$ cat config.mk
export PLATFORM = ihp-sg13g2
export DESIGN_NAME = pwm_capture
export DESIGN_NICKNAME = d
export VERILOG_FILES = /design/src/rtl/pwm_pkg.sv /design/src/rtl/pwm_capture_sync2.sv /design/src/rtl/pwm_capture.sv
export SDC_FILE = /design/constraint.sdc
export NUM_CORES = 1
export LEC_CHECK = 0
export BUFFER_PORTS_ARGS = -buffer_cell sg13g2_buf_2
export CAP_MARGIN = 5
export CELL_PAD_IN_SITES_DETAIL_PLACEMENT = 0
export CELL_PAD_IN_SITES_GLOBAL_PLACEMENT = 1
export CORE_MARGIN = 30
export CORE_UTILIZATION = 45
export CTS_CLUSTER_DIAMETER = 60
export DETAILED_ROUTE_END_ITERATION = 8
export PLACE_DENSITY_LB_ADDON = 0.1
export SLEW_MARGIN = 40
export SYNTH_ARGS = -nofsm -noshare
export SYNTH_HDL_FRONTEND = slang
export SYNTH_SLANG_ARGS = --single-unit
export TNS_END_PERCENT = 100
$ cat constraint.sdc
create_clock -name clk_in -period 3.48 [get_ports clk_in]
set_clock_uncertainty 0.2 [all_clocks]
set_input_delay 0.522 -clock clk_in [delete_from_list [all_inputs] [get_ports clk_in]]
set_output_delay 0.522 -clock clk_in [all_outputs]
set_load 0.005 [all_outputs]
$ cat src/rtl/pwm_pkg.sv
// Shared definitions for the PWM capture block: FSM states, direction codes
// and the default data width.
package pwm_pkg;

  localparam int PWM_SIZE_DEFAULT = 10;

  localparam logic [1:0] DIR_POS = 2'b10;
  localparam logic [1:0] DIR_NEG = 2'b01;

  typedef enum logic [1:0] {
    ST_SYNC = 2'd0,
    ST_HIGH = 2'd1,
    ST_LOW  = 2'd2
  } pwm_state_e;

endpackage

$ cat src/rtl/pwm_capture_sync2.sv
// Two-flop synchronizer for asynchronous level inputs, width-parameterized.
module sync2 #(
  parameter int WIDTH = 1
) (
  input  logic             clk_i,
  input  logic             rst_ni,
  input  logic [WIDTH-1:0] d_i,
  output logic [WIDTH-1:0] q_o
);

  logic [WIDTH-1:0] meta_q;
  logic [WIDTH-1:0] sync_q;

  // Shift the raw input through two flops every clock to settle metastability.
  always_ff @(posedge clk_i or negedge rst_ni) begin
    if (!rst_ni) begin
      meta_q <= '0;
      sync_q <= '0;
    end else begin
      meta_q <= d_i;
      sync_q <= meta_q;
    end
  end

  assign q_o = sync_q;

endmodule

$ cat src/rtl/pwm_capture.sv
// PWM frame decoder: measures the high time of each 2^N-tick frame, rebuilds
// an unsigned or sign/magnitude value from it, and flags malformed frames.
module pwm_capture
  import pwm_pkg::*;
#(
  parameter int PWM_IN_SIZE = PWM_SIZE_DEFAULT
) (
  input  logic                   clk_in,
  input  logic                   rst_n_in,
  input  logic                   CE_in,
  input  logic                   signmode,
  input  logic                   pwm_in,
  input  logic [1:0]             dir_in,
  output logic [PWM_IN_SIZE-1:0] data_out,
  output logic                   valid_out,
  output logic                   err_out
);

  localparam int N = PWM_IN_SIZE;
  localparam logic [N:0] CNT_ONE     = {{N{1'b0}}, 1'b1};
  localparam logic [N:0] FRAME_TICKS = {1'b1, {N{1'b0}}};
  localparam logic [N:0] CNT_MAX     = FRAME_TICKS + {{(N-1){1'b0}}, 2'b10};
  localparam logic [N:0] MAGN_SAT    = {1'b0, {N{1'b1}}};

  // Counting stops at the timeout threshold instead of wrapping.
  function automatic logic [N:0] sat_inc(input logic [N:0] v);
    return (v >= CNT_MAX) ? CNT_MAX : v + CNT_ONE;
  endfunction

  // Unsigned: low N bits of the magnitude. Signed: half the magnitude,
  // negated for the negative direction (negating zero yields zero).
  function automatic logic [N-1:0] reconstruct(input logic [N:0] magn,
                                               input logic       smode,
                                               input logic [1:0] dir);
    logic signed [N-1:0] half;
    half = $signed(magn[N:1]);
    if (!smode) return magn[N-1:0];
    if (dir == DIR_NEG) return $unsigned(-half);
    return $unsigned(half);
  endfunction

  logic [2:0]   sync_bus;
  logic         pwm_s;
  logic [1:0]   dir_s;

  pwm_state_e   state_q;
  logic         prev_q;
  logic [1:0]   dir_q;
  logic [N:0]   period_q;
  logic [N:0]   high_q;
  logic [N-1:0] data_q;
  logic         valid_q;
  logic         err_q;
  logic [1:0]   settle_q;
  logic         armed_q;

  logic         settled;
  logic         rise;
  logic         fall;
  logic         in_frame;
  logic         close_edge;
  logic         close_tmo;
  logic         close_any;
  logic [N:0]   magn_d;
  logic [N-1:0] data_d;
  logic         err_d;

  sync2 #(
    .WIDTH(3)
  ) u_sync (
    .clk_i (clk_in),
    .rst_ni(rst_n_in),
    .d_i   ({dir_in, pwm_in}),
    .q_o   (sync_bus)
  );

  assign pwm_s = sync_bus[0];
  assign dir_s = sync_bus[2:1];

  // Count the clocks needed to flush the synchronizer's reset value.
  always_ff @(posedge clk_in or negedge rst_n_in) begin
    if (!rst_n_in) begin
      settle_q <= 2'd0;
    end else if (!settled) begin
      settle_q <= settle_q + 2'd1;
    end
  end

  assign settled = (settle_q == 2'd2);

  // Arm frame acquisition only after a genuine low level has been seen, so a
  // line that is already high when reset releases is not taken as a frame start.
  always_ff @(posedge clk_in or negedge rst_n_in) begin
    if (!rst_n_in) begin
      armed_q <= 1'b0;
    end else if (CE_in && settled && !pwm_s) begin
      armed_q <= 1'b1;
    end
  end

  assign rise       = pwm_s & ~prev_q;
  assign fall       = ~pwm_s & prev_q;
  assign in_frame   = (state_q != ST_SYNC);
  assign close_edge = in_frame & rise;
  assign close_tmo  = in_frame & ~rise & (period_q == CNT_MAX);
  assign close_any  = close_edge | close_tmo;
  assign magn_d     = close_edge ? high_q : (pwm_s ? MAGN_SAT : '0);
  assign data_d     = reconstruct(magn_d, signmode, dir_q);
  assign err_d      = (close_edge & (period_q != FRAME_TICKS))
                    | (signmode & (dir_q != DIR_POS) & (dir_q != DIR_NEG));

  // Frame FSM with tick counters and registered result outputs.
  always_ff @(posedge clk_in or negedge rst_n_in) begin
    if (!rst_n_in) begin
      state_q  <= ST_SYNC;
      prev_q   <= 1'b0;
      dir_q    <= 2'b00;
      period_q <= '0;
      high_q   <= '0;
      data_q   <= '0;
      valid_q  <= 1'b0;
      err_q    <= 1'b0;
    end else begin
      valid_q <= 1'b0;
      err_q   <= 1'b0;
      if (CE_in) begin
        prev_q <= pwm_s;
        dir_q  <= dir_s;
        case (state_q)
          ST_SYNC: begin
            if (armed_q && rise) begin
              state_q  <= ST_HIGH;
              period_q <= CNT_ONE;
              high_q   <= CNT_ONE;
            end
          end
          ST_HIGH, ST_LOW: begin
            if (close_any) begin
              // The closing tick is the first tick of the next frame; a
              // falling edge coinciding with a timeout is deliberately dropped.
              state_q  <= ST_HIGH;
              period_q <= CNT_ONE;
              high_q   <= {{N{1'b0}}, pwm_s};
              valid_q  <= 1'b1;
              err_q    <= err_d;
              data_q   <= data_d;
            end else begin
              period_q <= sat_inc(period_q);
              if (pwm_s) high_q <= sat_inc(high_q);
              if ((state_q == ST_HIGH) && fall) state_q <= ST_LOW;
            end
          end
          default: state_q <= ST_SYNC;
        endcase
      end
    end
  end

  assign data_out  = data_q;
  assign valid_out = valid_q;
  assign err_out   = err_q;

endmodule
$ cat ihp-sg13g2_excerpts/config.mk
# From ihp-sg13g2/config.mk (excerpt)
# The design's config.mk overrides what is set with ?=.
export DONT_USE_CELLS += \
sg13g2_lgcp_1 \
sg13g2_sighold \
sg13g2_slgcp_1 \
sg13g2_dfrbp_2
export CORE_MARGIN ?= 17.5
export PLACE_DENSITY ?= 0.65
export MIN_ROUTING_LAYER    ?= Metal2
export MAX_ROUTING_LAYER    ?= Metal5
$ cat ihp-sg13g2_excerpts/tech.lef
# From ihp-sg13g2/lef/sg13g2_tech.lef (excerpt)
LAYER Metal1
  TYPE ROUTING ;
  DIRECTION HORIZONTAL ;
  PITCH 0.42 ;
  WIDTH 0.16 ;
END Metal1
LAYER Metal2
  TYPE ROUTING ;
  DIRECTION VERTICAL ;
  PITCH 0.48 ;
  WIDTH 0.20 ;
END Metal2
LAYER Metal3
  TYPE ROUTING ;
  DIRECTION HORIZONTAL ;
  PITCH 0.42 ;
  WIDTH 0.20 ;
END Metal3
LAYER Metal4
  TYPE ROUTING ;
  DIRECTION VERTICAL ;
  PITCH 0.48 ;
  WIDTH 0.20 ;
END Metal4
LAYER Metal5
  TYPE ROUTING ;
  DIRECTION HORIZONTAL ;
  PITCH 0.42 ;
  WIDTH 0.20 ;
END Metal5
# From ihp-sg13g2/lef/sg13g2_stdcell.lef (excerpt)
SITE CoreSite
  CLASS CORE ;
  SIZE 0.48 BY 3.78 ;
END CoreSite
$ cat ihp-sg13g2_excerpts/setRC.tcl
# From ihp-sg13g2/setRC.tcl (excerpt)
# Resistance in kohm and capacitance in pF, per um of wire. Final timing uses extracted values instead.
set_layer_rc -layer Metal2 -resistance 2.53519E-03 -capacitance 1.69121E-04
set_layer_rc -layer Metal3 -resistance 1.54329E-03 -capacitance 1.82832E-04
set_layer_rc -layer Metal4 -resistance 6.31424E-04 -capacitance 1.66454E-04
set_layer_rc -layer Metal5 -resistance 6.84051E-04 -capacitance 8.57431E-05
set_wire_rc -signal -resistance 2.07259E-03 -capacitance 1.73072E-04
set_wire_rc -clock -resistance 2.48603E-03 -capacitance 1.44812E-04
$ cat ihp-sg13g2_excerpts/cells.lib
/* Excerpt of the cell library that the flow read, with its values unchanged. It holds, for a
   selection of cell families, the type with the most instances after synthesis (run 1). Some cells
   of the worst setup path after layout (run 1) are included. Delay tables are given for some arcs
   of that path, cut to the rows and columns near its slews and loads. Of an arc's conditions, only
   those that set its delay on the path are kept. Further tables are examples, with their first few
   index points only. Everything else is left out. */
/* ihp-sg13g2/lib/sg13g2_stdcell_typ_1p20V_25C.lib */
library (sg13g2_stdcell_typ_1p20V_25C) {
  delay_model : table_lookup;
  capacitive_load_unit (1,pf);
  leakage_power_unit : "1pW";
  time_unit : "1ns";
  voltage_unit : "1V";
  nom_temperature : 25;
  nom_voltage : 1.2;
  operating_conditions (sg13g2_stdcell_typ_1p20V_25C) {
    process : 1;
    temperature : 25;
    voltage : 1.2;
  }
  power_lut_template (POWER_7x7ds1) {
    variable_1 : input_transition_time;
    variable_2 : total_output_net_capacitance;
  }
  lu_table_template (TIMING_DELAY_7x7ds1) {
    variable_1 : input_net_transition;
    variable_2 : total_output_net_capacitance;
  }
  power_lut_template (passive_POWER_7x1ds1) {
    variable_1 : input_transition_time;
  }
  cell (sg13g2_a21o_1) {
    area : 12.7008;
    pin (X) {
      direction : "output";
      function : "((A1*A2)+B1)";
      max_capacitance : 0.3;
      timing () {
        related_pin : "B1";
        timing_sense : positive_unate;
        timing_type : combinational;
        when : "(A1 * !A2)";
        cell_rise (TIMING_DELAY_7x7ds1) {
          index_1 ("0.174, 0.3294, 0.6408");
          index_2 ("0.001, 0.0234");
          values ( \
            "0.1082, 0.178382", \
            "0.137853, 0.21279", \
            "0.178423, 0.263195" \
          );
        }
      }
    }
    pin (A1) {
      direction : "input";
      capacitance : 0.00271758;
    }
    pin (A2) {
      direction : "input";
      capacitance : 0.00280734;
    }
    pin (B1) {
      direction : "input";
      capacitance : 0.00263163;
    }
  }
  cell (sg13g2_a21oi_1) {
    area : 9.072;
    cell_leakage_power : 114.477;
    pin (Y) {
      direction : "output";
      function : "!((A1*A2)+B1)";
      max_capacitance : 0.3;
    }
    pin (A1) {
      direction : "input";
      capacitance : 0.00301392;
    }
    pin (A2) {
      direction : "input";
      capacitance : 0.00304949;
    }
    pin (B1) {
      direction : "input";
      capacitance : 0.00287829;
    }
  }
  cell (sg13g2_a221oi_1) {
    area : 14.5152;
    pin (Y) {
      direction : "output";
      function : "!((A1*A2)+(B1*B2)+C1)";
      max_capacitance : 0.3;
      timing () {
        related_pin : "A2";
        timing_sense : negative_unate;
        timing_type : combinational;
        when : "(A1 * B1 * !B2 * !C1)";
        cell_rise (TIMING_DELAY_7x7ds1) {
          index_1 ("0.0186, 0.0966, 0.174");
          index_2 ("0.001, 0.0234, 0.039");
          values ( \
            "0.118621, 0.318279, 0.455509", \
            "0.148888, 0.349803, 0.48724", \
            "0.16945, 0.373222, 0.510878" \
          );
        }
      }
    }
    pin (A1) {
      direction : "input";
      capacitance : 0.00296655;
    }
    pin (A2) {
      direction : "input";
      capacitance : 0.00300247;
    }
    pin (B1) {
      direction : "input";
      capacitance : 0.00292453;
    }
    pin (B2) {
      direction : "input";
      capacitance : 0.00302059;
    }
    pin (C1) {
      direction : "input";
      capacitance : 0.0028559;
    }
  }
  cell (sg13g2_dfrbpq_1) {
    area : 48.9888;
    cell_leakage_power : 510.516;
    pin (Q) {
      direction : "output";
      function : "IQ";
      max_capacitance : 0.3;
      timing () {
        related_pin : "CLK";
        timing_sense : non_unate;
        timing_type : rising_edge;
        cell_fall (TIMING_DELAY_7x7ds1) {
          index_1 ("0.0186, 0.0966");
          index_2 ("0.001, 0.0234");
          values ( \
            "0.154285, 0.209118", \
            "0.191894, 0.246853" \
          );
        }
      }
    }
    pin (CLK) {
      direction : "input";
      capacitance : 0.00276968;
      internal_power () {
        rise_power (passive_POWER_7x1ds1) {
          index_1 ("0.0186, 0.0966, 0.174");
          values ( \
            "0.0110468, 0.0106605, 0.0106869" \
          );
        }
      }
    }
    pin (D) {
      direction : "input";
      capacitance : 0.00141962;
    }
    pin (RESET_B) {
      direction : "input";
      capacitance : 0.00508666;
    }
    ff (IQ,IQN) {
      clear : "RESET_B'";
      clocked_on : "CLK";
      next_state : "D";
    }
  }
  cell (sg13g2_nand2_1) {
    area : 7.2576;
    cell_leakage_power : 81.2456;
    pin (Y) {
      direction : "output";
      function : "!(A*B)";
      max_capacitance : 0.3;
    }
    pin (A) {
      direction : "input";
      capacitance : 0.00288593;
    }
    pin (B) {
      direction : "input";
      capacitance : 0.00297812;
    }
  }
  cell (sg13g2_nand3_1) {
    area : 9.072;
    pin (Y) {
      direction : "output";
      function : "!(A*B*C)";
      max_capacitance : 0.3;
      timing () {
        related_pin : "A";
        timing_sense : negative_unate;
        timing_type : combinational;
        cell_fall (TIMING_DELAY_7x7ds1) {
          index_1 ("0.174, 0.3294");
          index_2 ("0.0234, 0.039");
          values ( \
            "0.252329, 0.347774", \
            "0.311207, 0.416124" \
          );
        }
      }
    }
    pin (A) {
      direction : "input";
      capacitance : 0.00287977;
    }
    pin (B) {
      direction : "input";
      capacitance : 0.00300949;
    }
    pin (C) {
      direction : "input";
      capacitance : 0.00297917;
    }
  }
  cell (sg13g2_nor2_1) {
    area : 7.2576;
    cell_leakage_power : 82.9235;
    pin (Y) {
      direction : "output";
      function : "!(A+B)";
      max_capacitance : 0.3;
    }
    pin (A) {
      direction : "input";
      capacitance : 0.00304068;
    }
    pin (B) {
      direction : "input";
      capacitance : 0.00291906;
    }
  }
  cell (sg13g2_nor4_1) {
    area : 10.8864;
    pin (Y) {
      direction : "output";
      function : "!(A+B+C+D)";
      max_capacitance : 0.3;
      timing () {
        related_pin : "C";
        timing_sense : negative_unate;
        timing_type : combinational;
        cell_rise (TIMING_DELAY_7x7ds1) {
          index_1 ("0.174, 0.3294");
          index_2 ("0.001, 0.0234, 0.039");
          values ( \
            "0.138547, 0.414868, 0.598958", \
            "0.163263, 0.464243, 0.65016" \
          );
        }
      }
    }
    pin (A) {
      direction : "input";
      capacitance : 0.00298675;
    }
    pin (B) {
      direction : "input";
      capacitance : 0.003003;
    }
    pin (C) {
      direction : "input";
      capacitance : 0.00297233;
    }
    pin (D) {
      direction : "input";
      capacitance : 0.00283259;
    }
  }
  cell (sg13g2_o21ai_1) {
    area : 9.072;
    cell_leakage_power : 126.64;
    pin (Y) {
      direction : "output";
      function : "!((A1+A2)*B1)";
      max_capacitance : 0.3;
      internal_power () {
        related_pin : "B1";
        rise_power (POWER_7x7ds1) {
          index_1 ("0.0186, 0.0966");
          index_2 ("0.001, 0.0234, 0.039");
          values ( \
            "0.00172614, 0.00224959, 0.00224182", \
            "0.00156982, 0.00200902, 0.00204874" \
          );
        }
      }
    }
    pin (A1) {
      direction : "input";
      capacitance : 0.00337155;
    }
    pin (A2) {
      direction : "input";
      capacitance : 0.0033406;
    }
    pin (B1) {
      direction : "input";
      capacitance : 0.00320963;
    }
  }
  cell (sg13g2_or4_1) {
    area : 14.5152;
    pin (X) {
      direction : "output";
      function : "(A+B+C+D)";
      max_capacitance : 0.3;
      timing () {
        related_pin : "B";
        timing_sense : positive_unate;
        timing_type : combinational;
        cell_fall (TIMING_DELAY_7x7ds1) {
          index_1 ("0.0186, 0.0966, 0.174");
          index_2 ("0.001, 0.0234");
          values ( \
            "0.181325, 0.268258", \
            "0.207851, 0.294941", \
            "0.227657, 0.315357" \
          );
        }
      }
      timing () {
        related_pin : "C";
        timing_sense : positive_unate;
        timing_type : combinational;
        cell_fall (TIMING_DELAY_7x7ds1) {
          index_1 ("0.0186, 0.0966");
          index_2 ("0.001, 0.0234");
          values ( \
            "0.166238, 0.252877", \
            "0.191865, 0.279143" \
          );
        }
      }
    }
    pin (A) {
      direction : "input";
      capacitance : 0.00258785;
    }
    pin (B) {
      direction : "input";
      capacitance : 0.00249715;
    }
    pin (C) {
      direction : "input";
      capacitance : 0.00246439;
    }
    pin (D) {
      direction : "input";
      capacitance : 0.00238229;
    }
  }
}
Cells and area after synthesis (run 1), for the excerpt's cell types --
Cells by type:
- dfrbpq_1 | number 48, area 2351.5 um^2
- o21ai_1 | number 41, area 372.0 um^2
- a21oi_1 | number 25, area 226.8 um^2
- nand2_1 | number 23, area 166.9 um^2
- nor2_1 | number 19, area 137.9 um^2
- a21o_1 | number 12, area 152.4 um^2
- nand3_1 | number 11, area 99.8 um^2
- nor4_1 | number 8, area 87.1 um^2
- a221oi_1 | number 4, area 58.1 um^2
- or4_1 | number 4, area 58.1 um^2
- other types (19) | number 117, area 1179.3 um^2
- total | number 312, area 4889.7 um^2

Slew, load and delay along the final worst setup path (run 1) --
Loads are pin plus wire capacitance. Wire resistance can move a delay away from a plain table lookup.
Start of the path: path type flip-flop to flip-flop, launch clock arrival 0.2372 ns
Arcs:
- dfrbpq_1 | timing arc CLK to Q, edges rise to fall, wire delay to the input 0.0000 ns, slew at the input 0.0480 ns, fanout 6, output load 0.0221 pF, cell delay 0.2200 ns, output arrival 0.4572 ns
- or4_1 | timing arc C to X, edges fall to fall, wire delay to the input 0.0001 ns, slew at the input 0.0752 ns, fanout 3, output load 0.0130 pF, cell delay 0.2315 ns, output arrival 0.6888 ns
- or4_1 | timing arc B to X, edges fall to fall, wire delay to the input 0.0002 ns, slew at the input 0.0736 ns, fanout 5, output load 0.0218 pF, cell delay 0.2804 ns, output arrival 0.9695 ns
- a221oi_1 | timing arc A2 to Y, edges fall to rise, wire delay to the input 0.0003 ns, slew at the input 0.1069 ns, fanout 3, output load 0.0152 pF, cell delay 0.2792 ns, output arrival 1.2490 ns
- nand3_1 | timing arc A to Y, edges rise to fall, wire delay to the input 0.0004 ns, slew at the input 0.2489 ns, fanout 6, output load 0.0322 pF, cell delay 0.3369 ns, output arrival 1.5863 ns
- nor4_1 | timing arc C to Y, edges fall to rise, wire delay to the input 0.0002 ns, slew at the input 0.3026 ns, fanout 1, output load 0.0060 pF, cell delay 0.2259 ns, output arrival 1.8124 ns
- a21o_1 | timing arc B1 to X, edges rise to rise, wire delay to the input 0.0001 ns, slew at the input 0.1867 ns, fanout 1, output load 0.0020 pF, cell delay 0.1137 ns, output arrival 1.9261 ns
End of the path: data arrival time 1.9261 ns, required time 3.4059 ns, path slack 1.4798 ns

==> metrics, run 1 <==
status=complete, but fails checks; failing checks=negative hold slack; first-pass GRT wire length=14.1 mm; Startpoint Class=flop; setup TNS=0 ns; placed cell area=a little over 5000 µm²; most common cell after layout, fill and taps aside=dfrbpq_1; Metal4 Wirelength=25 µm; post-synth cell types=29; Hold Crit Class=flop to flop; Starting Density=around 46%; Top FF cell, synth=dfrbpq_1; pwr/cell area=about 310 nW/µm²; via count=between 2000 and 2500; most frequent cells in the layout=dfrbpq_1 (48), o21ai_1 (41), a21oi_1 (25); total track usage=4.60%; f_max=about 500 MHz; I/O pins=19; Slew Limit Fails=0; post-synthesis sequential area ratio=approximately half; Final Setup Violations=0; floorplan die height=about 160 µm; Clk pwr share=13.2%; Die Wd=~160 µm; Clk Latency, worst-skew pair=~0.24 ns; Detailed Route WL=about 9 mm; Clock Path Buffers=2; max_slew headroom=between 80% and 90%; fillcell total=646; Hold Path Depth=0; worst setup margin=roughly 1.5 ns; P_leak=between 300 and 400 nW; Post-DRT Antenna Nets=0; nets=between 300 and 400; Flop pwr share=between 50% and 60%; post-synth net total=between 300 and 400; post-synth top area cell=dfrbpq_1; Tcrit/Tclk final=a little under three fifths; fraction of power consumed by combinational cells=between 20% and 30%; Ys Warns=1; Non-Filler Cell Area, Final=around 5200 µm²; DR pass1 iterations=4; Remaining DRCs=0; share of cells above drive strength 1=8.36%; CP Data Required Time=3.41 ns; reg2reg path depth=6; die area=27000 µm²; CTS Sinks=48; Place WS=1.43 ns; maximum fanout along the worst path=6; Final GP Congestion=between 0.4 and 0.5; Switch Pwr=around 450 µW; Crit path arrival time=approximately 1.9 ns; total grt overflow=0; initial antenna violation count=0; ranking of synthesized cells by area=dfrbpq_1 (48%), o21ai_1 (7.6%), a21oi_1 (4.6%); # diodes=0; largest net degree at the start of global routing=9; Post-Syn Area=just under 5000 µm²; pins over their fanout limit=0; CP Capture Type=flop; final hold vios=1; Num CTS Buffers=9; wire per inst=around 25 µm; Avg Inst Size Synth=roughly 16 µm²; final hold slack=-0.00155 ns; IO buf count=18; hpwl dp=about 6.7 mm; area delta synth->final=7.35%; Worst Max-Slew Pin Slew=just over 0.4 ns; Seq cells post-synth=48; RSZ-0062 raised after global routing=no; tapcells inserted=0; WL Metal3=4.10 mm; minimum clock period=about 2 ns; share of the synthesized area in the top cell type=roughly half; core area=~11000 µm²; Crit Path Class=flop to flop; # rows=27; cell count after synthesis=~310; CTS tree=built; internal power=1.17 mW; post-route Metal2 wirelength=between 4 and 5 mm; number of setup buffers added after CTS=0; max_cap viols=0; clock slew at reported path FFs=approximately 0.05 ns; H-tree levels=3; root buffer cell=buf_4; maximum vdd drop=approximately 4.8 mV; Via density=6.49; initial DRC count=between 100 and 150; switching share of power=between 20% and 30%; vias in the first global route=2352
[area by class of cell]
class / count / area [µm²] / area share [%]
flip-flops and latches: 48 / 2350 / 44.8
clock buffers: 9 / 131 / 2.49
multi-input cells: 229 / 2310 / 43.9
repair buffers: 42 / 357 / 6.81
inverters: 19 / 103 / 1.97
[worst max-delay path, stage by stage (launching register included)]
cell,delay (ns)
dfrbpq_1,0.22
or4_1,0.23
or4_1,0.28
a221oi_1,0.28
nand3_1,0.34
nor4_1,0.23
a21o_1,0.11
[layer usage]
metal   part of all wire [%]  GRT usage [%]
Metal2                    53           11.2
Metal3                    47           7.58
Metal4                  0.29              0
Metal5                     0              0
[cell usage after synthesis, drive strengths merged, types with 6 or more instances]
cell / count
dfrbpq: 48
o21ai: 41
a21oi: 25
nand2: 23
nor2: 20
inv: 19
buf: 16
nand2b: 16
a21o: 12
mux2: 11
nand3: 11
nor3: 11
and2: 9
nor4: 8
nand4: 6
[cells by family (layout without fill, tap and decap cells)]
| family | Yosys count | after routing | share of synthesized area (%) |
|---|---|---|---|
| flip-flops | 48 | 48 | 48.1 |
| AO/OA/AOI/OAI | 84 | 84 | 17.0 |
| buffers and inverters | 35 | 70 | 4.75 |
| XOR/XNOR | 7 | 7 | 2.08 |
| multiplexers | 11 | 11 | 4.08 |
| AND/OR/NAND/NOR | 127 | 127 | 24.0 |
[sequential cells by signal (all words and copies together), names as in the netlist]
| signal | flops |
|---|---|
| armed_q | 1 |
| data_out | 10 |
| dir_q | 2 |
| err_out | 1 |
| high_q | 11 |
| period_q | 11 |
| prev_q | 1 |
| settle_q | 2 |
| state_q | 2 |
| u_sync.meta_q | 3 |
| u_sync.q_o | 3 |
| valid_out | 1 |
[power groups by stage]
stage / clock (mW) / sequential (mW) / combinational [mW]
floorplan: 0 / 0.935 / 0.343
global placement: 0 / 0.956 / 0.464
detailed placement: 0 / 0.958 / 0.461
CTS: 0.220 / 0.949 / 0.465
global route: 0.243 / 0.958 / 0.517
finish: 0.214 / 0.947 / 0.462
[metrics by stage]
stage / util, % / hold WS, ns / std cells / power (mW)
2_1_floorplan: - / -0.0164 / 312 / 1.28
3_3_place_gp: 48.1 / -0.0162 / 336 / 1.42
3_5_place_dp: 48.1 / -0.0155 / 336 / 1.42
4_1_cts: 49.6 / 0.00150 / 347 / 1.63
5_1_grt: 49.6 / 0.00511 / 347 / 1.72
6_report: 49.6 / -0.00155 / 347 / 1.62
[final timing paths]
check / endpoint / slack (ns) / from
max in group asynchronous: data_out[8] / 2.06 / rst_n_in
min in group asynchronous: period_q[5] / 0.30 / rst_n_in
worst max register to register: high_q[7] / 1.48 / period_q[2]
worst min register to register: u_sync.q_o[0] / -0.002 / u_sync.meta_q[0]
worst max-delay path: high_q[7] / 1.48 / period_q[2]
worst min-delay path: u_sync.q_o[0] / -0.002 / u_sync.meta_q[0]
[what timing repair did]
| item | in CTS | in global routing |
|---|---|---|
| hold buffers | 2 | 0 |
| resized for setup | 0 | 0 |
| endpoints found under the hold margin | 2 | 0 |
| setup endpoints to repair | 0 | 0 |
Power figures use the tool's default switching activity.
==> run 2: changes to the inputs <==
Settings changed: ABC_AREA set to 1, CORE_UTILIZATION 45 to 42.
Clock period 3.48 ns to 1.8 ns, I/O delays scaled along.
==> metrics, run 2 <==
CP Capture Type=flop; most frequent cells in the layout=dfrbpq_1 (45), nor2_1 (44), inv_1 (43); commonest cells in the netlist=dfrbpq_1 (48), nor2_1 (45), inv_1 (43), nand2_1 (41), a21oi_1 (24); hpwl dp=5.94 mm (-11%); fin util=47.6% (-2.0 points); Tcrit/Tclk final=95.8% (+38 points); Num CTS Buffers=9 (unchanged); max_cap viols=0 (unchanged); Seq cells post-synth=48 (unchanged); CP Depth=12 (+6); post-synth cell types=28 (-3.4%); first-pass GRT wire length=12.3 mm (-12%); CTS Sinks=48 (unchanged); slowest CP cell=dfrbpq_2; Post-Syn Area=4490 µm² (-8.2%); total power draw=2.95 mW (+82%); largest net degree at the start of global routing=9 (unchanged); pins over their fanout limit=0 (unchanged); core area=10500 µm² (-0.93%); top-count cell post-synth=dfrbpq_1; Top FF cell, synth=dfrbpq_1; share of the synthesized area in the top cell type=52.4% (+4.3 points); tapcells inserted=0 (unchanged); nets=361 (+1.4%); Final Setup Violations=0 (unchanged); via count=2009 (-11%); Post-DRT Antenna Nets=0 (unchanged); post-synthesis sequential area ratio=52.4% (+4.3 points); RSZ-0062 raised after global routing=yes; Via density=5.71 (-12%); ranking of synthesized cells by area=dfrbpq_1 (52%), nor2_1 (7.3%), nand2_1 (6.6%); maximum vdd drop=6.13 mV (+27%); initial antenna violation count=0 (unchanged); die area=26700 µm² (-1.0%); Startpoint Class=flop; status=finished, final reports clean; final hold vios=0 (-1); CP delay by family, top=simple AND/OR/NAND/NOR gates; Clk Latency, worst-skew pair=0.23 ns (about the same); Avg Inst Size Synth=14.9 µm² (-4.8%); wire per inst=21.4 µm (-15%); setup TNS=0 ns (unchanged); clock slew at reported path FFs=0.05 ns (about the same); Die Wd=163 µm (-0.51%); worst reg2reg path startpoint=u_sync.q_o[0]; Hold Crit Class=flop to flop; P_leak=356 nW (+1.9%); CP dominant cell by count=nand2_1; # diodes=0 (unchanged); f_max=580 MHz (+16%); area delta synth->final=11.2%; share of cells above drive strength 1=15.6% (+7.3 points); Crit Path Class=flop to flop; Slew Limit Fails=0 (unchanged); Clock Path Buffers=2 (unchanged); Crit path arrival time=1.64 ns (-0.29 ns); post-synth top area cell=dfrbpq_1; DR pass1 iterations=4 (unchanged); total track usage=4.09% (-0.51 points); final hold slack=0.00222 ns (+0.00377 ns); Worst Max-Slew Pin Slew=0.212 ns (-0.193 ns); I/O pins=19 (unchanged); CP Buf/Inv Count=0 (unchanged); pwr/cell area=592 nW/µm² (+91%); Detailed Route WL=7.54 mm (-14%); Remaining DRCs=0 (unchanged); IO buf count=18 (unchanged); critical path endpoint=data_out[9]; vias in the first global route=2026 (-14%); max_slew headroom=91.5% (+7.7 points); Non-Filler Instances=352 (+1.4%); reg2reg setup slack=0.07 ns (-1.40 ns); minimum clock period=1.73 ns (-0.275 ns); H-tree levels=3 (unchanged); initial DRC count=86 (-28%); Critical Path Start=u_sync.q_o[0]; Ys Warns=1 (unchanged); # rows=27 (unchanged); CTS tree=built; CP Data Required Time=1.72 ns (-1.69 ns); Starting Density=42.8% (-3.4 points); critical path cell sequence=nand2_2 -> nor2_2 -> nor2_2 -> a21oi_2 -> nand3_1 -> nor3_2 -> nand3_1 -> nand2_1 -> nand2_1 -> nand3_1 -> nand2_1 -> nand2_1; cell count after synthesis=301 (-3.5%); placed instance count=333 (-0.89%); maximum fanout along the worst path=8 (+2); root buffer cell=buf_4; floorplan die height=163 µm (-0.51%); post-synth net total=308 (-3.4%); most common cell after layout, fill and taps aside=dfrbpq_1; Final GP Congestion=0.478 (+1.7%); highest cell delay on the worst timing path=0.22 ns (-0.12 ns); reg2reg path depth=12 (+6); Worst R2R End=data_out[9]; total grt overflow=0 (unchanged)
==> run 2: cell types whose count changed after synthesis, moves of 7 or more <==
cell / before / now
inv_1: 19 / 43
nor3_1: 11 / 19
nand2_1: 23 / 41
mux2_1: 11 / 1
a21o_1: 12 / 0
and2_1: 9 / 2
buf_1: 12 / 0
o21ai_1: 41 / 22
nor2_1: 19 / 45
nand2b_1: 16 / 0
==> run 2: repair_timing <==
action	in CTS	in global routing
hold buffers	4	0
endpoints found under the setup margin	0	6
resized for setup	0	7
hold endpoints to repair	4	0
setup buffers	0	6
==> run 2: metrics by stage <==
stage / cell area [µm²] / setup WS (ns)
final: 4990 / 0.0750
after global routing: 4990 / -0.0397
after CTS: 4930 / 0.0642
after detailed placement: 4730 / 0.0701
after global placement: 4730 / 0.115
after floorplan: 4490 / 0.264
==> run 2: how the worst min path moves through the flow <==
stage,startpoint,endpoint,depth (start not counted)
final,u_sync.meta_q[1],u_sync.q_o[1],0
after global routing,CE_in,dir_q[0],2
after CTS,u_sync.meta_q[1],u_sync.q_o[1],0
after detailed placement,u_sync.meta_q[2],u_sync.q_o[2],0
after global placement,u_sync.meta_q[2],u_sync.q_o[2],0
after floorplan,u_sync.meta_q[0],u_sync.q_o[0],0
==> run 2: worst register-to-register path, stage by stage (launching register included) <==
cell and delay (ns):
dfrbpq_2 0.22, nand2_2 0.07, nor2_2 0.15, nor2_2 0.12, a21oi_2 0.11, nand3_1 0.18
nor3_2 0.20, nand3_1 0.13, nand2_1 0.06, nand2_1 0.05, nand3_1 0.04, nand2_1 0.05
nand2_1 0.03
==> run 2: cells by family (layout without fill, tap and decap cells) <==
family | after synthesis | count (layout) | share of synthesized area [%]
AND/OR/NAND/NOR | 141 | 141 | 26.1
AO/OA/AOI/OAI | 53 | 53 | 11.4
buffers and inverters | 51 | 102 | 7.47
flip-flops | 48 | 48 | 52.4
XOR/XNOR | 7 | 7 | 2.26
multiplexers | 1 | 1 | 0.404
==> run 2: report_power, final <==
part	switching, mW	internal (mW)
clock network	0.217	0.184
logic	0.417	0.284
registers	0.108	1.74
==> run 2: layer usage <==
metal,track usage (%),wire (µm),up-vias
Metal1,-,-,1118
Metal2,10.1,4020,859
Metal3,6.61,3330,32
Metal4,0,199,0
Metal5,0,0,-
==> run 2: final cells by class <==
type / instances / area [µm²]
Clock buffer: 9 / 131
Fill cell: 662 / 5490
Inverter: 48 / 274
Multi-Input combinational cell: 202 / 1810
Sequential cell: 48 / 2360
Timing Repair Buffer: 45 / 415
